The PDK used here is ASAP7 with modified .lib files: the timing, capacitance and power values were changed, while the .lef, .gds and wire RC files are unchanged. All results below are for the modified .lib, and differ from what the original PDK gives.

==> src/rtl/accel_uart_cmd_ctrl.sv <==
// Accelerometer-to-UART readout sequencer: decodes axis commands, waits for settled data, sends each sample low byte first.
// Define ACCEL_UART_CHECKSUM_EN to append a third byte (low XOR high) after each sample.
module accel_uart_cmd_ctrl #(
  parameter int SETTLE_CYCLES = 50000,
  parameter int ACK_TIMEOUT   = 8,
  parameter int SETTLE_W      = 16
) (
  input  logic        CLK_50,
  input  logic        iRSTN,
  input  logic        rx_valid,
  input  logic [7:0]  rx_data,
  input  logic [15:0] accel_data,
  input  logic        tx_busy,
  output logic        tx_start,
  output logic [7:0]  tx_data,
  output logic [1:0]  dimension,
  output logic        ctrl_busy,
  output logic        cmd_err,
  output logic [7:0]  drop_cnt
);
  // state   | meaning
  // IDLE    | accepting command bytes
  // SETTLE  | waiting for the newly selected axis to produce fresh data
  // SEND_*  | waiting for an idle transmitter, then issuing tx_start
  // ACK_*   | waiting for tx_busy to rise (bounded by ACK_TIMEOUT)
  // DONE_*  | waiting for the byte to finish
  typedef enum logic [3:0] {
    S_IDLE, S_SETTLE, S_SEND_LO, S_ACK_LO, S_DONE_LO, S_SEND_HI, S_ACK_HI, S_DONE_HI
`ifdef ACCEL_UART_CHECKSUM_EN
    , S_SEND_CK, S_ACK_CK, S_DONE_CK
`endif
  } state_t;

  localparam int ACK_W = $clog2(ACK_TIMEOUT + 1);

  state_t              r_state, w_next;
  logic [SETTLE_W-1:0] r_settle_cnt;
  logic [ACK_W-1:0]    r_ack_cnt;
  logic [15:0]         r_sample;
  logic                r_sweep;
  logic                r_tx_start, r_ctrl_busy, r_cmd_err;
  logic [7:0]          r_tx_data, r_drop_cnt;
  logic [1:0]          r_dimension;

  logic       w_send, w_capture, w_cmd_ok, w_cmd_bad, w_cmd_sweep;
  logic       w_end_axis, w_next_axis, w_in_ack, w_ack_to;
  logic [7:0] w_send_byte;
  logic [1:0] w_cmd_dim;

  assign w_ack_to = (r_ack_cnt == ACK_W'(ACK_TIMEOUT - 1));

  always_comb begin
    w_next      = r_state;
    w_send      = 1'b0;
    w_send_byte = 8'h00;
    w_capture   = 1'b0;
    w_cmd_ok    = 1'b0;
    w_cmd_bad   = 1'b0;
    w_cmd_sweep = 1'b0;
    w_cmd_dim   = r_dimension;
    w_end_axis  = 1'b0;
    w_in_ack    = 1'b0;
    case (r_state)
      S_IDLE: begin
        if (rx_valid) begin
          case (rx_data)
            8'h78:   begin w_cmd_ok = 1'b1; w_cmd_dim = 2'd0; end
            8'h79:   begin w_cmd_ok = 1'b1; w_cmd_dim = 2'd1; end
            8'h7A:   begin w_cmd_ok = 1'b1; w_cmd_dim = 2'd2; end
            8'h61:   begin w_cmd_ok = 1'b1; w_cmd_dim = 2'd0; w_cmd_sweep = 1'b1; end
            default: w_cmd_bad = 1'b1;
          endcase
        end
        if (w_cmd_ok) w_next = S_SETTLE;
      end
      S_SETTLE: begin
        if (r_settle_cnt == SETTLE_W'(SETTLE_CYCLES - 1)) begin
          w_capture = 1'b1;
          w_next    = S_SEND_LO;
        end
      end
      S_SEND_LO: begin
        if (!tx_busy) begin
          w_send      = 1'b1;
          w_send_byte = r_sample[7:0];
          w_next      = S_ACK_LO;
        end
      end
      S_ACK_LO: begin
        w_in_ack = 1'b1;
        if (tx_busy || w_ack_to) w_next = S_DONE_LO;
      end
      S_DONE_LO: if (!tx_busy) w_next = S_SEND_HI;
      S_SEND_HI: begin
        if (!tx_busy) begin
          w_send      = 1'b1;
          w_send_byte = r_sample[15:8];
          w_next      = S_ACK_HI;
        end
      end
      S_ACK_HI: begin
        w_in_ack = 1'b1;
        if (tx_busy || w_ack_to) w_next = S_DONE_HI;
      end
`ifdef ACCEL_UART_CHECKSUM_EN
      S_DONE_HI: if (!tx_busy) w_next = S_SEND_CK;
      S_SEND_CK: begin
        if (!tx_busy) begin
          w_send      = 1'b1;
          w_send_byte = r_sample[7:0] ^ r_sample[15:8];
          w_next      = S_ACK_CK;
        end
      end
      S_ACK_CK: begin
        w_in_ack = 1'b1;
        if (tx_busy || w_ack_to) w_next = S_DONE_CK;
      end
      S_DONE_CK: if (!tx_busy) w_end_axis = 1'b1;
`else
      S_DONE_HI: if (!tx_busy) w_end_axis = 1'b1;
`endif
      default: w_next = S_IDLE;
    endcase
    w_next_axis = w_end_axis && r_sweep && (r_dimension != 2'd2);
    if (w_end_axis) w_next = w_next_axis ? S_SETTLE : S_IDLE;
  end

  always_ff @(posedge CLK_50 or negedge iRSTN) begin
    if (!iRSTN) begin
      r_state      <= S_IDLE;
      r_settle_cnt <= '0;
      r_ack_cnt    <= '0;
      r_sample     <= 16'h0000;
      r_sweep      <= 1'b0;
      r_tx_start   <= 1'b0;
      r_tx_data    <= 8'h00;
      r_dimension  <= 2'd0;
      r_ctrl_busy  <= 1'b0;
      r_cmd_err    <= 1'b0;
      r_drop_cnt   <= 8'h00;
    end else begin
      r_state     <= w_next;
      r_ctrl_busy <= (w_next != S_IDLE);
      r_tx_start  <= w_send;
      r_cmd_err   <= w_cmd_bad;
      if (w_send) r_tx_data <= w_send_byte;
      if (w_capture) r_sample <= accel_data;
      // counters only run while staying in their state, so every entry starts from zero
      r_settle_cnt <= (r_state == S_SETTLE && w_next == S_SETTLE) ? r_settle_cnt + 1'b1 : '0;
      r_ack_cnt    <= (w_in_ack && w_next == r_state) ? r_ack_cnt + 1'b1 : '0;
      if (w_cmd_ok) begin
        r_dimension <= w_cmd_dim;
        r_sweep     <= w_cmd_sweep;
      end else if (w_next_axis) begin
        r_dimension <= r_dimension + 2'd1;
      end else if (w_end_axis) begin
        r_sweep <= 1'b0;
      end
      if (rx_valid && r_state != S_IDLE && r_drop_cnt != 8'hFF) r_drop_cnt <= r_drop_cnt + 8'd1;
    end
  end

  assign tx_start  = r_tx_start;
  assign tx_data   = r_tx_data;
  assign dimension = r_dimension;
  assign ctrl_busy = r_ctrl_busy;
  assign cmd_err   = r_cmd_err;
  assign drop_cnt  = r_drop_cnt;
endmodule

==> config.mk <==
export PLATFORM = asap7
export DESIGN_NAME = accel_uart_cmd_ctrl
export DESIGN_NICKNAME = d
export VERILOG_FILES = /design/src/rtl/accel_uart_cmd_ctrl.sv
export SDC_FILE = /design/constraint.sdc
export NUM_CORES = 1
export LEC_CHECK = 0
export ABC_AREA = 1
export BUFFER_PORTS_ARGS = -buffer_cell BUFx4_ASAP7_75t_R
export CELL_PAD_IN_SITES_DETAIL_PLACEMENT = 0
export CELL_PAD_IN_SITES_GLOBAL_PLACEMENT = 1
export CORE_UTILIZATION = 42
export CORNER = WC
export CTS_CLUSTER_DIAMETER = 50
export DETAILED_ROUTE_END_ITERATION = 8
export PLACE_DENSITY_LB_ADDON = 0.1
export SLEW_MARGIN = 40
export SYNTH_ARGS = -nofsm -noshare
export SYNTH_HDL_FRONTEND = slang
export SYNTH_SLANG_ARGS = --single-unit
export TNS_END_PERCENT = 100
export WC_NLDM_LIB_FILES = /design/modified/asap7sc7p5t_AO_RVT_SS_nldm_211120.lib /design/modified/asap7sc7p5t_INVBUF_RVT_SS_nldm_220122.lib /design/modified/asap7sc7p5t_OA_RVT_SS_nldm_211120.lib /design/modified/asap7sc7p5t_SIMPLE_RVT_SS_nldm_211120.lib /design/modified/asap7sc7p5t_SEQ_RVT_SS_nldm_220123.lib
==> constraint.sdc <==
# times in ps, capacitances in fF
create_clock -name CLK_50 -period 330 [get_ports CLK_50]
set_input_delay 66 -clock CLK_50 [delete_from_list [all_inputs] [get_ports CLK_50]]
set_output_delay 66 -clock CLK_50 [all_outputs]
set_load 1 [all_outputs]
==> asap7_excerpts/config.mk <==
# From asap7/config.mk (excerpt)
# The design's config.mk overrides what is set with ?=.
export DONT_USE_CELLS          = *x1p*_ASAP7* *xp*_ASAP7*
export DONT_USE_CELLS          += SDF* ICG*
export IO_PLACER_H             ?= M4
export IO_PLACER_V             ?= M5
export PLACE_DENSITY ?= 0.60
export MIN_ROUTING_LAYER       ?= M2
export MIN_CLK_ROUTING_LAYER   ?= M4
export MAX_ROUTING_LAYER       ?= M7
==> asap7_excerpts/tech.lef <==
# From asap7/lef/asap7_tech_1x_201209.lef (excerpt)
LAYER M1
  TYPE ROUTING ;
  DIRECTION VERTICAL ;
  PITCH 0.036 ;
  WIDTH 0.018 ;
END M1
LAYER M2
  TYPE ROUTING ;
  DIRECTION HORIZONTAL ;
  WIDTH 0.018 ;
  PITCH 0.045 0.036 ;
END M2
LAYER M3
  TYPE ROUTING ;
  DIRECTION VERTICAL ;
  PITCH 0.036 ;
  WIDTH 0.018 ;
END M3
LAYER M4
  TYPE ROUTING ;
  DIRECTION HORIZONTAL ;
  PITCH 0.048 ;
  WIDTH 0.024 ;
END M4
LAYER M5
  TYPE ROUTING ;
  DIRECTION VERTICAL ;
  PITCH 0.048 ;
  WIDTH 0.024 ;
END M5
LAYER M6
  TYPE ROUTING ;
  DIRECTION HORIZONTAL ;
  PITCH 0.064 ;
  WIDTH 0.032 ;
END M6
LAYER M7
  TYPE ROUTING ;
  DIRECTION VERTICAL ;
  PITCH 0.064 ;
  WIDTH 0.032 ;
  TYPE ROUTING ;
  DIRECTION VERTICAL ;
END M7
# From asap7/lef/asap7sc7p5t_28_R_1x_220121a.lef (excerpt)
SITE asap7sc7p5t
  CLASS CORE ;
  SIZE 0.054 BY 0.270 ;
END asap7sc7p5t
==> asap7_excerpts/setRC.tcl <==
# From asap7/setRC.tcl (excerpt)
# Resistance in kohm and capacitance in fF, per um of wire. Final timing uses extracted values instead.
set_layer_rc -layer M2 -resistance 4.62311E-02 -capacitance 1.84542E-01
set_layer_rc -layer M3 -resistance 3.63251E-02 -capacitance 1.53955E-01
set_layer_rc -layer M4 -resistance 2.03083E-02 -capacitance 1.89434E-01
set_layer_rc -layer M5 -resistance 1.93005E-02 -capacitance 1.71593E-01
set_layer_rc -layer M6 -resistance 1.18619E-02 -capacitance 1.76146E-01
set_layer_rc -layer M7 -resistance 1.25311E-02 -capacitance 1.47030E-01
set_wire_rc -signal -resistance 3.23151E-02 -capacitance 1.73323E-01
set_wire_rc -clock -resistance 5.13971E-02 -capacitance 1.44549E-01
==> asap7_excerpts/modified/cells.lib <==
/* Modified .lib (not the original ASAP7 values) */
/* Excerpt of the modified library that the flow read. Cells: for some kinds of gate, the type with
   the most instances after synthesis of the first run. It also covers part of the worst setup path
   after layout of the first run. Delay tables are given for some arcs of that path, cut to the rows
   and columns near its slews and loads. Where several tables fit an arc's edges, the slowest sets
   its delay; tables that set no delay on this path are left out. The other tables are samples, cut
   to their first index points. Units and nominal conditions, the same in each file, are given once.
   Other cells, attributes and tables are omitted. */
/* /design/modified/asap7sc7p5t_AO_RVT_SS_nldm_211120.lib (modified) */
library (asap7sc7p5t_AO_RVT_SS_nldm_211120) {
  delay_model : table_lookup;
  capacitive_load_unit (1,ff);
  leakage_power_unit : "1pW";
  time_unit : "1ps";
  voltage_unit : "1V";
  nom_voltage : 0.63;
  lu_table_template (delay_template_7x7_x1) {
    variable_1 : input_net_transition;
    variable_2 : total_output_net_capacitance;
  }
  cell (AO21x1_ASAP7_75t_R) {
    area : 0.08748;
    leakage_power () {
      value : 2281.67;
    }
    pin (Y) {
      direction : output;
      function : "(A1 * A2) + (B)";
      max_capacitance : 46.08;
      timing () {
        related_pin : "A1";
        timing_sense : positive_unate;
        timing_type : combinational;
        cell_rise (delay_template_7x7_x1) {
          index_1 ("5, 10");
          index_2 ("0.72, 1.44, 2.88");
          values ( \
            "22.3227, 27.0728, 35.8243", \
            "23.465, 28.2179, 36.9682" \
          );
        }
      }
    }
    pin (A1) {
      direction : input;
      capacitance : 0.463055;
      rise_capacitance : 0.463055;
      fall_capacitance : 0.456354;
    }
    pin (A2) {
      direction : input;
      capacitance : 0.475427;
      rise_capacitance : 0.475213;
      fall_capacitance : 0.475427;
    }
    pin (B) {
      direction : input;
      capacitance : 0.476227;
      rise_capacitance : 0.472807;
      fall_capacitance : 0.476227;
    }
  }
}
/* /design/modified/asap7sc7p5t_INVBUF_RVT_SS_nldm_220122.lib (modified) */
library (asap7sc7p5t_INVBUF_RVT_SS_nldm_211120) {
  lu_table_template (delay_template_7x7_x1) {
    variable_1 : input_net_transition;
    variable_2 : total_output_net_capacitance;
  }
  power_lut_template (power_template_7x7_x1) {
    variable_1 : input_transition_time;
    variable_2 : total_output_net_capacitance;
  }
  cell (BUFx2_ASAP7_75t_R) {
    area : 0.0729;
    leakage_power () {
      value : 2168.78;
    }
    pin (Y) {
      direction : output;
      function : "A";
      max_capacitance : 92.16;
      timing () {
        related_pin : "A";
        timing_sense : positive_unate;
        timing_type : combinational;
        cell_rise (delay_template_7x7_x1) {
          index_1 ("5, 10");
          index_2 ("1.44, 2.88, 5.76");
          values ( \
            "21.4782, 26.1402, 34.6416", \
            "23.1477, 27.8305, 36.2444" \
          );
        }
      }
    }
    pin (A) {
      direction : input;
      capacitance : 0.51663;
      rise_capacitance : 0.51663;
      fall_capacitance : 0.516502;
    }
  }
  cell (INVx1_ASAP7_75t_R) {
    area : 0.04374;
    leakage_power () {
      value : 1315.31;
    }
    pin (Y) {
      direction : output;
      function : "!A";
      max_capacitance : 46.08;
      internal_power () {
        related_pin : "A";
        rise_power (power_template_7x7_x1) {
          index_1 ("5, 10, 20");
          index_2 ("0.72, 1.44, 2.88");
          values ( \
            "0.0642385, 0.0652302, 0.0659352", \
            "0.0624022, 0.0638157, 0.0646467", \
            "0.0602981, 0.0612753, 0.0623167" \
          );
        }
      }
    }
    pin (A) {
      direction : input;
      capacitance : 0.515102;
      rise_capacitance : 0.515102;
      fall_capacitance : 0.51452;
    }
  }
  cell (INVx2_ASAP7_75t_R) {
    area : 0.05832;
    pin (Y) {
      direction : output;
      function : "!A";
      max_capacitance : 92.16;
      timing () {
        related_pin : "A";
        timing_sense : negative_unate;
        timing_type : combinational;
        cell_rise (delay_template_7x7_x1) {
          index_1 ("40, 80, 160");
          index_2 ("1.44, 2.88");
          values ( \
            "17.9576, 24.4803", \
            "23.7231, 32.7598", \
            "31.0528, 43.3519" \
          );
        }
      }
    }
    pin (A) {
      direction : input;
      capacitance : 0.98733;
      rise_capacitance : 0.98733;
      fall_capacitance : 0.985809;
    }
  }
}
/* /design/modified/asap7sc7p5t_OA_RVT_SS_nldm_211120.lib (modified) */
library (asap7sc7p5t_OA_RVT_SS_nldm_211120) {
  lu_table_template (delay_template_7x7_x1) {
    variable_1 : input_net_transition;
    variable_2 : total_output_net_capacitance;
  }
  cell (OAI21x1_ASAP7_75t_R) {
    area : 0.11664;
    leakage_power () {
      value : 3837.51;
    }
    pin (Y) {
      direction : output;
      function : "(!A1 * !A2) + (!B)";
      max_capacitance : 46.08;
      timing () {
        related_pin : "A2";
        timing_sense : negative_unate;
        timing_type : combinational;
        cell_rise (delay_template_7x7_x1) {
          index_1 ("5, 10, 20");
          index_2 ("1.44, 2.88, 5.76");
          values ( \
            "18.8519, 27.6503, 45.1863", \
            "20.1558, 28.989, 46.5318", \
            "22.6158, 31.4105, 49.043" \
          );
        }
      }
    }
    pin (A1) {
      direction : input;
      capacitance : 1.18248;
      rise_capacitance : 1.18248;
      fall_capacitance : 1.17125;
    }
    pin (A2) {
      direction : input;
      capacitance : 1.00552;
      rise_capacitance : 1.00552;
      fall_capacitance : 1.00337;
    }
    pin (B) {
      direction : input;
      capacitance : 1.34269;
      rise_capacitance : 1.34164;
      fall_capacitance : 1.34269;
    }
  }
}
/* /design/modified/asap7sc7p5t_SIMPLE_RVT_SS_nldm_211120.lib (modified) */
library (asap7sc7p5t_SIMPLE_RVT_SS_nldm_211120) {
  lu_table_template (delay_template_7x7_x1) {
    variable_1 : input_net_transition;
    variable_2 : total_output_net_capacitance;
  }
  power_lut_template (power_template_7x7_x1) {
    variable_1 : input_transition_time;
    variable_2 : total_output_net_capacitance;
  }
  cell (AND2x2_ASAP7_75t_R) {
    area : 0.08748;
    leakage_power () {
      value : 2687.57;
    }
    pin (Y) {
      direction : output;
      function : "(A * B)";
      max_capacitance : 92.16;
      internal_power () {
        related_pin : "B";
        rise_power (power_template_7x7_x1) {
          index_1 ("5, 10");
          index_2 ("1.44, 2.88, 5.76");
          values ( \
            "0.101359, 0.105776, 0.109698", \
            "0.10012, 0.104243, 0.108273" \
          );
        }
      }
    }
    pin (A) {
      direction : input;
      capacitance : 0.425121;
      rise_capacitance : 0.425121;
      fall_capacitance : 0.415296;
    }
    pin (B) {
      direction : input;
      capacitance : 0.465869;
      rise_capacitance : 0.465394;
      fall_capacitance : 0.465869;
    }
  }
  cell (AND3x4_ASAP7_75t_R) {
    area : 0.20412;
    pin (Y) {
      direction : output;
      function : "(A * B * C)";
      max_capacitance : 184.32;
      timing () {
        related_pin : "A";
        timing_sense : positive_unate;
        timing_type : combinational;
        cell_rise (delay_template_7x7_x1) {
          index_1 ("10, 20, 40");
          index_2 ("2.88, 5.76");
          values ( \
            "24.962, 29.3032", \
            "26.8654, 31.1994", \
            "31.0077, 35.3625" \
          );
        }
      }
    }
    pin (A) {
      direction : input;
      capacitance : 0.883168;
      rise_capacitance : 0.882726;
      fall_capacitance : 0.883168;
    }
    pin (B) {
      direction : input;
      capacitance : 0.843258;
      rise_capacitance : 0.843258;
      fall_capacitance : 0.812009;
    }
    pin (C) {
      direction : input;
      capacitance : 0.873526;
      rise_capacitance : 0.873526;
      fall_capacitance : 0.840316;
    }
  }
  cell (NAND2x1_ASAP7_75t_R) {
    area : 0.08748;
    leakage_power () {
      value : 1968.41;
    }
    pin (Y) {
      direction : output;
      function : "(!A) + (!B)";
      max_capacitance : 46.08;
    }
    pin (A) {
      direction : input;
      capacitance : 0.906401;
      rise_capacitance : 0.906401;
      fall_capacitance : 0.874572;
    }
    pin (B) {
      direction : input;
      capacitance : 0.905955;
      rise_capacitance : 0.905865;
      fall_capacitance : 0.905955;
    }
  }
  cell (NAND2x2_ASAP7_75t_R) {
    area : 0.1458;
    pin (Y) {
      direction : output;
      function : "(!A) + (!B)";
      max_capacitance : 92.16;
      timing () {
        related_pin : "B";
        timing_sense : negative_unate;
        timing_type : combinational;
        cell_fall (delay_template_7x7_x1) {
          index_1 ("10, 20");
          index_2 ("1.44, 2.88, 5.76");
          values ( \
            "12.237, 15.9243, 23.0923", \
            "15.508, 19.5985, 26.7696" \
          );
        }
      }
    }
    pin (A) {
      direction : input;
      capacitance : 1.7554;
      rise_capacitance : 1.7554;
      fall_capacitance : 1.69572;
    }
    pin (B) {
      direction : input;
      capacitance : 1.87273;
      rise_capacitance : 1.87273;
      fall_capacitance : 1.87047;
    }
  }
  cell (NOR2x1_ASAP7_75t_R) {
    area : 0.08748;
    leakage_power () {
      value : 1609.51;
    }
    pin (Y) {
      direction : output;
      function : "(!A * !B)";
      max_capacitance : 46.08;
      timing () {
        related_pin : "A";
        timing_sense : negative_unate;
        timing_type : combinational;
        cell_fall (delay_template_7x7_x1) {
          index_1 ("20, 40, 80");
          index_2 ("0.72, 1.44");
          values ( \
            "21.2351, 25.764", \
            "28.8636, 34.5808", \
            "39.7504, 47.4345" \
          );
        }
      }
    }
    pin (A) {
      direction : input;
      capacitance : 1.20346;
      rise_capacitance : 1.16876;
      fall_capacitance : 1.20346;
    }
    pin (B) {
      direction : input;
      capacitance : 1.22324;
      rise_capacitance : 1.22324;
      fall_capacitance : 1.22103;
    }
  }
  cell (OR3x1_ASAP7_75t_R) {
    area : 0.08748;
    leakage_power () {
      value : 1706.47;
    }
    pin (Y) {
      direction : output;
      function : "(A) + (B) + (C)";
      max_capacitance : 46.08;
      timing () {
        related_pin : "A";
        timing_sense : positive_unate;
        timing_type : combinational;
        cell_rise (delay_template_7x7_x1) {
          index_1 ("5, 10");
          index_2 ("0.72, 1.44, 2.88");
          values ( \
            "13.6681, 17.1307, 23.7658", \
            "14.9072, 18.3868, 25.0531" \
          );
        }
      }
    }
    pin (A) {
      direction : input;
      capacitance : 0.58213;
      rise_capacitance : 0.58213;
      fall_capacitance : 0.581345;
    }
    pin (B) {
      direction : input;
      capacitance : 0.541557;
      rise_capacitance : 0.534568;
      fall_capacitance : 0.541557;
    }
    pin (C) {
      direction : input;
      capacitance : 0.542109;
      rise_capacitance : 0.532639;
      fall_capacitance : 0.542109;
    }
  }
  cell (TIEHIx1_ASAP7_75t_R) {
    area : 0.04374;
    leakage_power () {
      value : 1.2188;
    }
    pin (H) {
      direction : output;
      function : "1";
    }
  }
  cell (XOR2x2_ASAP7_75t_R) {
    area : 0.16038;
    leakage_power () {
      value : 5167.7;
    }
    pin (Y) {
      direction : output;
      function : "(A * !B) + (!A * B)";
      max_capacitance : 92.16;
      timing () {
        related_pin : "A";
        timing_sense : negative_unate;
        timing_type : combinational;
        when : "B";
        cell_rise (delay_template_7x7_x1) {
          index_1 ("10, 20, 40");
          index_2 ("1.44, 2.88");
          values ( \
            "33.9393, 38.038", \
            "36.2334, 40.3694", \
            "40.4681, 44.5989" \
          );
        }
      }
    }
    pin (A) {
      direction : input;
      capacitance : 1.04212;
      rise_capacitance : 0.963714;
      fall_capacitance : 1.04212;
    }
    pin (B) {
      direction : input;
      capacitance : 1.10842;
      rise_capacitance : 1.10842;
      fall_capacitance : 1.09858;
    }
  }
}
/* /design/modified/asap7sc7p5t_SEQ_RVT_SS_nldm_220123.lib (modified) */
library (asap7sc7p5t_SEQ_RVT_SS_nldm_220123) {
  lu_table_template (delay_template_7x7) {
    variable_1 : input_net_transition;
    variable_2 : total_output_net_capacitance;
  }
  power_lut_template (passive_power_template_7x1) {
    variable_1 : input_transition_time;
  }
  cell (DFFASRHQNx1_ASAP7_75t_R) {
    area : 0.37908;
    leakage_power () {
      value : 6086.67;
    }
    pin (QN) {
      direction : output;
      function : "IQN";
      max_capacitance : 46.08;
      timing () {
        related_pin : "CLK";
        timing_sense : non_unate;
        timing_type : rising_edge;
        cell_fall (delay_template_7x7) {
          index_1 ("20, 40");
          index_2 ("0.72, 1.44, 2.88");
          values ( \
            "78.1499, 86.659, 99.584", \
            "84.4337, 92.9419, 105.876" \
          );
        }
      }
    }
    pin (CLK) {
      direction : input;
      capacitance : 0.390584;
      rise_capacitance : 0.390584;
      fall_capacitance : 0.390056;
      internal_power () {
        when : "(!D * !RESETN * !SETN * !QN)";
        rise_power (passive_power_template_7x1) {
          index_1 ("5, 10, 20");
          values ( \
            "0.188919, 0.187519, 0.185303" \
          );
        }
      }
    }
    pin (D) {
      direction : input;
      capacitance : 0.47503;
      rise_capacitance : 0.47503;
      fall_capacitance : 0.469524;
    }
    pin (RESETN) {
      direction : input;
      capacitance : 0.633622;
      rise_capacitance : 0.633622;
      fall_capacitance : 0.630959;
    }
    pin (SETN) {
      direction : input;
      capacitance : 0.923769;
      rise_capacitance : 0.923769;
      fall_capacitance : 0.92331;
    }
    ff (IQN,IQNN) {
      clear : "!SETN";
      clocked_on : "CLK";
      next_state : "!D";
      preset : "!RESETN";
    }
  }
}
Results with the modified .lib:
; Word level (Yosys, flattened, before mapping)
; Cells that the tools add are included.
[classes]
addsub = 4
eq_ne = 21
mux = 39
reduce_logical = 18
[op_table]
columns = cell, n
row1 = $mux W4, 9
row2 = $eq A8 B7 Y1 const B, 4
row3 = $pmux W4 S8, 1
row4 = $eq A4 B3 Y1 const B, 5
row5 = $mux W1, 20
row6 = $add A16 B1 Y16 const B, 1
row7 = $eq A16 B16 Y1 const B, 1
row8 = $mux W16, 1
row9 = $mux W8, 2
row10 = $pmux W8 S2, 1
row11 = $add A8 B1 Y8 const B, 1
row12 = $eq A4 B1 Y1 const B, 2
row13 = $eq A4 B2 Y1 const B, 2
row14 = $mux W2, 4
row15 = $ne A8 B8 Y1 const B, 1
row16 = $reduce_bool A4 Y1, 2
row17 = $logic_and A1 B1 Y1, 6
row18 = $ne A2 B2 Y1 const B, 3
row19 = $pmux W2 S3, 1
row20 = $reduce_or A2 Y1, 3
row21 = $add A4 B1 Y4 const B, 1
row22 = $eq A4 B4 Y1, 1
row23 = $logic_not A4 Y1, 1
row24 = $ne A4 B2 Y1 const B, 1
row25 = 7 further kinds, 8
[totals]
reg_bits = 62
in_bits = 28
output_inout_bits = 21
wordCells = 93

; Longest topological paths before layout
; Gate-level depths: netlist of the first run.
[depth]
depth_word = 11
depth_mapped = 10
ltp_nobuf = 10

; Worst setup path before layout of the first run
; No wires, ideal clock.
[synth_path]
kind = flip-flop to flip-flop
from = reg r_state[0]
to = reg r_ack_cnt[0]
setup_ps = 9.4
t_arrival_ps = 347.3
t_required_ps = 320.6
slack_ps = -26.7
path_stages_with_launch = 10
n_path_buf = 0
synth_period_minus_slack_ps = 356.7
path_cell_list = DFFASRHQNx1 -> INVx3 -> AND3x4 -> INVx1 -> AOI21x1 -> INVx5 -> AND2x4 -> AOI21x1 -> AOI21x1 -> AND2x2
[synth_via]
elab_chain_len = 9
word_cells_on_any_way = 26
classes_between = eq/ne (8) / mux (13) / reduce/logical (5)
[synth_rtl]
columns = item, line
row1 = start: declaration, 36  ; state_t r_state, w_next;
row2 = start signal: assignment, 142  ; r_state <= w_next;
row3 = $eq A4 B3 Y1, 63  ; case (r_state)
row4 = $mux W1, 63
row5 = $logic_and A1 B1 Y1 (2 in series), 124  ; w_next_axis = w_end_axis && r_sweep && (r_dimension != 2'd2);
row6 = $mux W1, 125  ; if (w_end_axis) w_next = w_next_axis ? S_SETTLE : S_IDLE;
row7 = $mux W4 *, 125
row8 = named net w_next[0], 36
row9 = $eq A4 B4 Y1 *, 150  ; r_ack_cnt <= (w_in_ack && w_next == r_state) ? r_ack_cnt + 1'b1 : '0;
row10 = $logic_and A1 B1 Y1 *, 150
row11 = $mux W4 *, 150
row12 = end signal: assignment, 150
row13 = end: declaration, 38  ; logic [ACK_W-1:0] r_ack_cnt;
; The timed path passes the listed nets; every way through them passes the cells marked *.
; A chain may end at the register's enable or synchronous reset.

; Worst setup path after layout of the first run
[layout_path]
from = reg r_drop_cnt[0], in the netlist drop_cnt[0]
to = reg r_drop_cnt[2], in the netlist drop_cnt[2]
[layout_via]
elab_chain_len = 2
word_cells_on_any_way = 3
classes_between = add/sub (1) / eq/ne (1) / reduce/logical (1)
[layout_rtl]
columns = item, line
row1 = start: declaration, 42  ; logic [7:0] r_tx_data, r_drop_cnt;
row2 = start signal: assignment, 159  ; if (rx_valid && r_state != S_IDLE && r_drop_cnt != 8'hFF) r_drop_cnt <= r_drop_cnt + 8'd1;
row3 = branches (longest 2 deep; another with $add A8 B1 Y8), --
; Parallel ways; which one is timed is not known.

; The excerpt's cells in the synthesized netlist of the first run
[synth_cell_usage]
columns = cell, n, area_um2
row1 = INVx1, 84, 3.674
row2 = DFFASRHQNx1, 61, 23.124
row3 = AND2x2, 56, 4.899
row4 = AO21x1, 29, 2.537
row5 = XOR2x2, 11, 1.764
row6 = NAND2x1, 10, 0.875
row7 = BUFx2, 10, 0.729
row8 = NOR2x1, 9, 0.787
row9 = OAI21x1, 7, 0.816
row10 = OR3x1, 5, 0.437
row11 = INVx2, 5, 0.292
row12 = AND3x4, 1, 0.204
row13 = TIEHIx1, 1, 0.044
row14 = types not in the excerpt (12), 68, 7.217
row15 = all cells, 357, 47.400

; Worst setup path after layout of the first run, arc by arc
; With extracted wires. A load is pins plus wire; the timer also models wire resistance, so a delay can differ from the table's value at that load.
[layout_path_start]
kind = flip-flop to flip-flop
launch_clk_at_ps = 79.2
[layout_arcs]
columns = cell, arc, edges, input_wire_delay_ps, input_transition_ps, fanout, output_load_fF, arc_delay_ps, out_arrival_ps
row1 = DFFASRHQNx1, CLK->QN, rise->fall, 0.0, 39.3, 2, 1.67, 94.7, 174.0
row2 = INVx2, A->Y, fall->rise, 0.1, 43.3, 2, 1.45, 18.4, 192.5
row3 = AND4x1, D->Y, rise->rise, 0.1, 21.3, 2, 1.64, 36.1, 228.7
row4 = AND3x4, A->Y, rise->rise, 0.1, 23.7, 2, 2.66, 27.2, 256.1
row5 = NAND2x2, B->Y, rise->fall, 0.4, 14.5, 1, 1.21, 13.1, 269.5
row6 = OAI21x1, A2->Y, fall->rise, 0.1, 15.7, 4, 3.42, 33.6, 303.2
row7 = NOR2x1, A->Y, rise->fall, 0.2, 61.6, 1, 1.29, 40.1, 343.5
row8 = XOR2x2, A->Y, fall->rise, 0.1, 38.4, 1, 0.97, 38.8, 382.4
[layout_path_end]
t_arrival_ps = 382.5
t_required_ps = 383.4
slack_ps = 0.8

Results with the modified .lib:
==> results.json, run 1 <==
{
  "cap_violations": 0,
  "setup_viol": 0,
  "die_h_um": 12.6,
  "r2r_slack_ps": 0.8,
  "worstMarginPinSlew_ps": 68.5,
  "grt_setup_unrepaired": "yes",
  "yosysWarnings": 1,
  "initialDrtViolationCount": 45,
  "async_reset_ff_share_pct": 100,
  "cpPeakStageDelay_ps": 95,
  "dpl.cell_count": 571,
  "post-route-period-util_pct": 99.8,
  "syn_area_per_cell_um2": 0.133,
  "crit_chain": "INVx2 > AND4x1 > AND3x4 > NAND2x2 > OAI21x1 > NOR2x1 > XOR2x2",
  "ir_drop_v": 0.00564,
  "n_fill_cell": 626,
  "reg2reg_to": "drop_cnt[2]",
  "ys_ff_latch": 61,
  "arrival_ps": 383,
  "cts.sinks": 61,
  "cp_num_buf_inv": 1,
  "ios": 49,
  "via_per_inst": 5.49,
  "htreeDepth": 3,
  "vias": 3300,
  "crit_slowest_cell": "DFFASRHQNx1",
  "stdcell_count": 601,
  "finalHoldViolCount": 0,
  "cellPowerDensity_nw_per_um2": 7210,
  "rr_worst_depth": 7,
  "grt_max_degree": 62,
  "cp_max_fo": 4,
  "drt_pass1_iterations": 3,
  "synth_top_cells_by_count": "INVx1, DFFASRHQNx1, AND2x2",
  "synth_area_um2": 47.4,
  "cts_tree": "done",
  "synth_top_area_cell": "DFFASRHQNx1",
  "ant_nets": 0,
  "grt_pass1_wl_mm": 1.40,
  "reg2reg_from": "drop_cnt[0]",
  "path_class": "reg -> reg",
  "fmax_ghz": 3.04,
  "place_ws_ps": -1.99,
  "clockRootBuffer": "BUFx2",
  "synth_top_area_share_pct": 48.8,
  "min_path_type": "in -> async",
  "wirelength_um": 845,
  "relSlewSlack_pct": 78.6,
  "drc": 0,
  "yosysSeqAreaShare_pct": 48.8,
  "grt_usage_pct": 6.65,
  "skew_ps": 7.75,
  "drive_gt1_share_pct": 42.3,
  "cts_made_buffers": 9,
  "cts.clk_slew.worst_paths_ps": 41,
  "hpwl_um": 615,
  "die_x_um": 12.6,
  "diodes": 0,
  "final_max_slew_viol_count": 0,
  "worst_slack_ps": 0.819,
  "postSynthCellCount": 357,
  "status": "complete, no violations",
  "gr-total-overflow": 0,
  "fin_nets": 546,
  "rows": 39,
  "yosysMostFrequentCell": "INVx1",
  "clk_latency_ps": 81,
  "period_needed_ps": 329,
  "core_um2": 111,
  "clockBufferDepth": 2,
  "worstPathRequired_ps": 383,
  "start_util_pct": 42.5,
  "synth.distinct_cells": 25,
  "place_congestion": 0.528,
  "synthFlopType": "DFFASRHQNx1",
  "grt_pass1_vias": 3213,
  "crit_family": "simple AND/OR/NAND/NOR gates",
  "wl_per_cell_um": 1.41,
  "p_leak_uw": 1.05,
  "crit_start": "drop_cnt[0]",
  "whs_ps": 21.8,
  "die-area_um2": 159,
  "crit_path_end_kind": "flop",
  "tns_ps": 0,
  "area_growth_pct": 33.8,
  "setup.worst_path.start_class": "flop",
  "port_buffers": 48,
  "yosys-top-cells-area": "DFFASRHQNx1, AND2x2, INVx1, AO21x1, AND3x1"
}
per-layer routing:
metal,GRT usage (%),vias to the layer above,wire length [um]
M4,1.87,39,48
M3,13.2,124,427
M5,2.32,0,24
M6,0,0,0
M2,15.2,1784,345
M7,0,-,0
M1,-,1353,-
area by class of cell:
| type | instances | area [um^2] | share of cell area, % |
|---|---|---|---|
| Clock buffer | 12 | 1.24 | 1.95 |
| Clock inverter | 4 | 0.335 | 0.529 |
| Multi-Input combinational cell | 193 | 20.1 | 31.7 |
| Timing Repair Buffer | 100 | 9.35 | 14.7 |
| Tap cell | 78 | 2.27 | 3.59 |
| Tie cell | 61 | 2.67 | 4.21 |
| Inverter | 92 | 4.34 | 6.85 |
| Sequential cell | 61 | 23.1 | 36.5 |
power breakdown:
| part | leakage (uW) | total, uW | switching (uW) | internal [uW] |
|---|---|---|---|---|
| clock network | 0.0332 | 102 | 60.0 | 42.0 |
| logic | 0.835 | 209 | 110 | 98.3 |
| registers | 0.181 | 146 | 13.5 | 132 |
| total | 1.05 | 457 | 184 | 272 |
tightest hold or removal path, cell delays in order:
cell and delay (ps):
BUFx2 17, BUFx2 19, BUFx4 39
sequential cells by signal, summed over array words and instances (netlist names):
signal        flops
ctrl_busy         1
tx_data           8
drop_cnt          8
r_ack_cnt         4
r_settle_cnt     16
r_sweep           1
tx_start          1
r_state           3
r_sample         16
dimension         2
cmd_err           1
layout by cell type (no fill, tap or decap), types with 2 or more instances in the layout:
master / instances
AND2x2: 56
AND2x4: 4
AND3x1: 20
AND3x2: 3
AND3x4: 6
AND4x1: 5
AO21x1: 29
AO221x1: 5
AO22x1: 3
AOI21x1: 13
BUFx10: 2
BUFx2: 47
BUFx3: 10
BUFx4: 47
BUFx6f: 2
DFFASRHQNx1: 61
INVx1: 76
INVx2: 12
INVx3: 5
INVx5: 2
NAND2x1: 9
NOR2x1: 7
NOR2x2: 2
OA21x2: 5
OAI21x1: 7
OR3x1: 5
TIEHIx1: 61
XOR2x2: 11
kinds of logic after synthesis:
kind of cell	Yosys count	share of synthesized area, %
AOI/OAI and AO/OA	62	13.7
xor gates and xnor gates	12	4.06
buffers and inverters	102	10.4
DFF	61	48.8
other	1	0.0923
and+or+nand+nor	119	22.9
stage by stage:
stage | area [um^2] | power [uW] | utilization [%]
2_1_floorplan | 50.3 | 276 | -
3_3_place_gp | 59.7 | 343 | 53.6
3_5_place_dp | 59.7 | 343 | 53.6
4_1_cts | 61.5 | 447 | 55.2
5_1_grt | 63.4 | 482 | 56.9
6_report | 63.4 | 457 | 56.9
worst max path at each step:
stage | to | cells past startpoint
detailed placement | dimension[0] | 10
floorplan | r_ack_cnt[0] | 9
global placement | dimension[0] | 10
finish | drop_cnt[2] | 7
global route | drop_cnt[4] | 8
CTS | drop_cnt[4] | 8
what timing repair did:
| item | 4_1_cts | 5_1_grt |
|---|---|---|
| gates resized for setup | 2 | 21 |
| setup buffers | 2 | 8 |
| endpoints found under the hold margin | 0 | 14 |
| pin swaps | 5 | 4 |
| hold buffers | 0 | 3 |
| endpoints found under the setup margin | 12 | 31 |
No activity file was read; power rests on OpenSTA's default activity.
==> run 2: changes to the inputs <==
--- a/config.mk
+++ b/config.mk
@@ -9,11 +9,13 @@
 export BUFFER_PORTS_ARGS = -buffer_cell BUFx4_ASAP7_75t_R
 export CELL_PAD_IN_SITES_DETAIL_PLACEMENT = 0
 export CELL_PAD_IN_SITES_GLOBAL_PLACEMENT = 1
-export CORE_UTILIZATION = 42
+export CORE_UTILIZATION = 43
 export CORNER = WC
+export CTS_BUF_LIST = BUFx2_ASAP7_75t_R
 export CTS_CLUSTER_DIAMETER = 50
 export DETAILED_ROUTE_END_ITERATION = 8
 export PLACE_DENSITY_LB_ADDON = 0.1
+export REMOVE_ABC_BUFFERS = 1
 export SLEW_MARGIN = 40
 export SYNTH_ARGS = -nofsm -noshare
 export SYNTH_HDL_FRONTEND = slang
Results with the modified .lib:
==> run 2 against run 1 <==
  * Final area increased by 2.4%
  * Critical path type unchanged
  * Global-route usage increased by 0.28 points
  * The run now ends with negative setup slack unresolved
  * Via count increased by 1.3%
  * Critical endpoint is now r_settle_cnt[5]
  * Sequential share of layout area decreased by 0.85 points
  * Register-to-register slack got worse by 3 ps
  * Utilization increased by 3.8 points
  * Largest power group unchanged
==> results.json, run 2 (synthesis gave the netlist of run 1 again) <==
{
  "status": "finished with violations",
  "violations": "negative setup slack",
  "p_leak_uw": 1.11,
  "min_path_type": "in -> async",
  "arrival_ps": 387,
  "intPower_uw": 264,
  "multi_input_area_um2": 20.5,
  "die_x_um": 12.5,
  "cpPeakStageDelay_ps": 104,
  "cp_num_buf_inv": 4,
  "grt_pass1_vias": 3267,
  "start_util_pct": 44.3,
  "crit_chain": "BUFx3 > AND3x4 > INVx3 > AOI21x1 > INVx5 > BUFx6f > AO21x1 > NOR2x1",
  "p_switching_uw": 185,
  "worstMarginPinSlew_ps": 92.2,
  "final_cell_mix": "INVx1, DFFASRHQNx1, TIEHIx1",
  "final_common_cell": "INVx1",
  "design_area_um2": 64.9,
  "die-area_um2": 156,
  "core_um2": 107,
  "clk_latency_ps": 81,
  "clockBufferDepth": 2,
  "via_per_inst": 5.46,
  "dr_wl_m4_um": 56,
  "grt_pass1_wl_mm": 1.39,
  "die_h_um": 12.5,
  "gr-total-overflow": 0,
  "grt_usage_pct": 6.93,
  "clockRootBuffer": "BUFx2",
  "cellPowerDensity_nw_per_um2": 6920,
  "wl_m2_um": 335,
  "crit_slowest_cell": "DFFASRHQNx1",
  "hpwl_um": 610,
  "drc": 0,
  "cp_max_fo": 7,
  "swShare_pct": 41.1,
  "initialDrtViolationCount": 42,
  "stdcell_count": 613,
  "post-route-period-util_pct": 101,
  "ios": 49,
  "clkPwrFrac_pct": 17.1,
  "cts_made_buffers": 9,
  "wl_m3_um": 404,
  "crit_family": "flip-flops",
  "fmax_ghz": 3.01,
  "setup.worst_path.start_class": "flop",
  "period_needed_ps": 332,
  "rows": 38,
  "ff_latch_area_um2": 23.1,
  "final_max_slew_viol_count": 0,
  "cts.clk_slew.worst_paths_ps": 40,
  "reg2reg_from": "r_state[1]",
  "worst_slack_ps": -2.28,
  "drt_pass1_iterations": 4,
  "htreeDepth": 3,
  "vias": 3344,
  "rr_worst_depth": 8,
  "combPwrFrac_pct": 50.5,
  "skew_ps": 8.47,
  "ant_nets": 0,
  "largest_registers": "r_sample x16, r_settle_cnt x16",
  "cts.sinks": 61,
  "cap_violations": 0,
  "dpl.cell_count": 574,
  "port_buffers": 48,
  "setup_viol": 2,
  "diodes": 0,
  "relSlewSlack_pct": 71.2,
  "wl_per_cell_um": 1.35,
  "wirelength_um": 829,
  "fin_nets": 561,
  "ir_drop_v": 0.00502,
  "drive_gt1_share_pct": 44.3,
  "r2r_slack_ps": -2,
  "cts_tree": "done",
  "finalHoldViolCount": 0,
  "seqPwrFrac_pct": 32.3,
  "grt_setup_unrepaired": "yes",
  "placed_cell_area_um2": 60.0,
  "worstPathRequired_ps": 385,
  "grt_max_degree": 62,
  "n_fill_cell": 606,
  "reg2reg_to": "r_settle_cnt[5]",
  "crit_path_end_kind": "flop",
  "path_class": "reg -> reg",
  "area_growth_pct": 37.0,
  "place_congestion": 0.556
}
-- run 2: cell types whose count changed in the layout (fill, tap and decap cells not counted), sizes merged --
cell	delta
NOR2	+1
INV	+2
BUF	+11
-- run 2: power by group through the flow --
| stage | Sequential (uW) | Clock [uW] | Combinational [uW] |
|---|---|---|---|
| finish | 145 | 77.1 | 227 |
| global route | 147 | 84.4 | 243 |
| CTS | 145 | 78.8 | 210 |
| detailed placement | 148 | 0 | 200 |
| global placement | 148 | 0 | 199 |
| floorplan | 151 | 0 | 121 |
-- run 2: cell type report --
class                           count  area share, %
Timing Repair Buffer              114           16.9
Clock buffer                        9           1.01
Clock inverter                      6          0.606
Multi-Input combinational cell    194           31.6
Inverter                           92           6.71
Tie cell                           61           4.11
Tap cell                           76           3.41
Sequential cell                    61           35.6
-- run 2: worst register-to-register path, delay by kind of cell (launching register included) --
kind	cells	stage delay, ps
compound gates	2	69
buf+inv	4	89
flops	1	104
simple gates	2	45
-- run 2: metal layers --
layer  global-route usage, %  up-vias  share of wire, %
M1                         -     1383                 -
M2                      15.6     1805                40
M3                      13.5      118                49
M4                      1.91       38               6.8
M5                      3.03        0               3.9
M6                         0        0                 0
M7                         0        -                 0
-- run 2: worst max-delay path by stage --
| stage | startpoint | end | slack, ps | cells past startpoint |
|---|---|---|---|---|
| 2_1_floorplan | r_settle_cnt[0] | ctrl_busy | -40 | 7 |
| 3_3_place_gp | drop_cnt[3] | drop_cnt[4] | -4 | 8 |
| 3_5_place_dp | drop_cnt[3] | drop_cnt[4] | -7 | 8 |
| 4_1_cts | drop_cnt[3] | drop_cnt[5] | -5 | 8 |
| 5_1_grt | drop_cnt[2] | drop_cnt[5] | -14 | 8 |
| 6_report | r_state[1] | r_settle_cnt[5] | -2 | 8 |
-- run 2: stage by stage --
stage	hold slack, ps	worst slack [ps]	utilization (%)	total power, uW	setup TNS (ps)
global placement	84.8	-4.24	56.1	347	-17.8
finish	22.9	-2.28	60.7	450	-2.53
global route	14.7	-14.3	60.7	475	-145
floorplan	40.3	-39.8	-	273	-640
CTS	13.6	-4.60	58.0	434	-9.65
detailed placement	84.9	-7.34	56.1	348	-36.1
-- run 2: repair_timing --
action,in CTS,in global routing
pin swaps,6,16
endpoints found under the setup margin,25,33
gates cloned,0,1
gates resized for setup,19,29
hold endpoints to repair,0,13
hold buffers,0,3
setup buffers,6,12
==> run 3: changes to the inputs <==
--- a/config.mk
+++ b/config.mk
@@ -6,14 +6,14 @@
 export NUM_CORES = 1
 export LEC_CHECK = 0
 export ABC_AREA = 1
-export BUFFER_PORTS_ARGS = -buffer_cell BUFx4_ASAP7_75t_R
 export CELL_PAD_IN_SITES_DETAIL_PLACEMENT = 0
 export CELL_PAD_IN_SITES_GLOBAL_PLACEMENT = 1
-export CORE_UTILIZATION = 43
+export CORE_UTILIZATION = 46
 export CORNER = WC
 export CTS_BUF_LIST = BUFx2_ASAP7_75t_R
 export CTS_CLUSTER_DIAMETER = 50
 export DETAILED_ROUTE_END_ITERATION = 8
+export DONT_BUFFER_PORTS = 1
 export PLACE_DENSITY_LB_ADDON = 0.1
 export REMOVE_ABC_BUFFERS = 1
 export SLEW_MARGIN = 40
Results with the modified .lib:
==> run 3 against run 2 <==
  * The run still ends with negative setup slack unresolved
  * Critical path type unchanged
  * Cell count decreased by 8.3%
  * Final area decreased by 9.9%
  * Highest routed layer unchanged
  * Global-route usage up 0.20 points
  * Power decreased by 7.6%
  * Clock skew shrank 0.87 ps
  * Count of clock-buffer cells in the layout unchanged
  * Largest cell class unchanged
  * Clock power is 2% lower
==> results.json, run 3 (synthesis gave the netlist of run 1 again) <==
{
  "die_x_um": 12.2,
  "violations": "negative setup slack",
  "setup_viol": 2,
  "worstMarginPinSlew_ps": 112,
  "grt_usage_pct": 7.13,
  "intPower_uw": 236,
  "area_growth_pct": 23.4,
  "hpwl_um": 595,
  "cts_tree": "done",
  "wirelength_um": 816,
  "cp_max_fo": 4,
  "largest_registers": "r_sample x16, r_settle_cnt x16",
  "ff_latch_area_um2": 23.1,
  "fin_nets": 512,
  "power.total_uw": 415,
  "p_switching_uw": 178,
  "worst_slack_ps": -4.20,
  "post-route-period-util_pct": 101,
  "final_cell_mix": "INVx1, BUFx2, DFFASRHQNx1, TIEHIx1, AND2x2",
  "via_per_inst": 5.65,
  "seqPwrFrac_pct": 35.0,
  "cts_made_buffers": 9,
  "ios": 49,
  "grt_setup_unrepaired": "yes",
  "multi_input_area_um2": 19.9,
  "min_path_type": "in -> async",
  "status": "finished with violations",
  "drt_pass1_iterations": 3,
  "htreeDepth": 3,
  "rows": 37,
  "whs_ps": 9.80,
  "n_fill_cell": 587,
  "path_class": "reg -> reg",
  "clk_latency_ps": 80,
  "fmax_ghz": 2.99,
  "grt_pass1_wl_mm": 1.38,
  "die_h_um": 12.2,
  "initialDrtViolationCount": 72,
  "clockBufferDepth": 2,
  "start_util_pct": 47.0,
  "port_buffers": 0,
  "worstPathRequired_ps": 380,
  "skew_ps": 7.60,
  "tns_ps": -5.80,
  "grt_pass1_vias": 3108,
  "crit_path_end_kind": "flop",
  "swShare_pct": 43.0,
  "relSlewSlack_pct": 65.0,
  "die-area_um2": 148,
  "final_common_cell": "INVx1",
  "cellPowerDensity_nw_per_um2": 7100,
  "core_um2": 101,
  "ir_drop_v": 0.00508,
  "wl_per_cell_um": 1.45,
  "cts.clk_slew.worst_paths_ps": 39,
  "place_ws_ps": -3.22,
  "finalHoldViolCount": 0,
  "period_needed_ps": 334,
  "final_max_slew_viol_count": 0,
  "setup.worst_path.start_class": "flop",
  "place_congestion": 0.557,
  "clkPwrFrac_pct": 18.1,
  "cap_violations": 0,
  "drc": 0,
  "vias": 3173,
  "cts.sinks": 61,
  "combPwrFrac_pct": 46.8,
  "gr-total-overflow": 0,
  "grt_max_degree": 62,
  "p_leak_uw": 0.915,
  "clockRootBuffer": "BUFx2",
  "ant_nets": 0,
  "diodes": 0,
  "drive_gt1_share_pct": 38.1,
  "arrival_ps": 384
}
[run 3: changes by cell type in the layout (fill, tap and decap cells not counted), moves of 3 or more]
| cell | delta |
|---|---|
| BUFx3 | -4 |
| AND3x1 | +3 |
| BUFx6f | -6 |
| BUFx4 | -48 |
| AND3x4 | -4 |
| BUFx2 | +11 |
[run 3: timing repair]
item | in CTS | in global routing
endpoints found under the hold margin | 76 | 1
setup buffers | 2 | 8
endpoints found under the setup margin | 14 | 28
hold buffers | 17 | 1
pin swaps | 0 | 5
[run 3: power by group through the flow]
stage / logic, uW / clock network (uW) / registers [uW]
floorplan: 121 / 0 / 151
global placement: 172 / 0 / 148
detailed placement: 173 / 0 / 148
CTS: 184 / 79.1 / 145
global route: 209 / 84.3 / 147
finish: 195 / 75.3 / 145
[run 3: area by class of cell]
type,instances,area share [%]
Tie cell,61,4.56
Clock inverter,6,0.673
Inverter,92,7.40
Sequential cell,61,39.5
Timing Repair Buffer,66,8.95
Clock buffer,9,1.12
Tap cell,74,3.69
Multi-Input combinational cell,193,34.1
[run 3: path summary, 6_finish.rpt]
kind / start / end / slack [ps] / cells past startpoint
max in group asynchronous: iRSTN / r_sweep / 272 / 2
hold / removal: iRSTN / drop_cnt[4] / 10 / 2
min in group CLK_50: rx_data[1] / dimension[1] / 14 / 4
setup / recovery: r_state[1] / drop_cnt[0] / -4 / 8
hold reg to reg: drop_cnt[2] / drop_cnt[3] / 84 / 2
setup reg to reg: r_state[1] / drop_cnt[0] / -4 / 8
[run 3: routing by layer]
| metal | part of all wire (%) | routed length (um) | vias to the layer above | global-route usage, % |
|---|---|---|---|---|
| M1 | - | - | 1284 | - |
| M2 | 40 | 329 | 1699 | 16.2 |
| M3 | 47 | 384 | 143 | 13.8 |
| M4 | 7.8 | 64 | 47 | 2.58 |
| M5 | 4.5 | 37 | 0 | 2.70 |
| M6 | 0 | 0 | 0 | 0 |
| M7 | 0 | 0 | - | 0 |
[run 3: stage by stage]
stage / cells / area, um^2 / utilization, %
after detailed placement: 519 / 54.5 / 54.0
after floorplan: 407 / 49.3 / -
after global routing: 562 / 58.5 / 58.0
after global placement: 519 / 54.5 / 54.0
after CTS: 553 / 57.2 / 56.7
final: 562 / 58.5 / 58.0
[run 3: worst max-delay path, cell delays in order (launching register included)]
cell,delay (ps)
DFFASRHQNx1,103
BUFx3,34
AND2x2,22
INVx2,9
OA21x2,30
OAI21x1,22
BUFx6f,29
BUFx3,24
XOR2x2,32
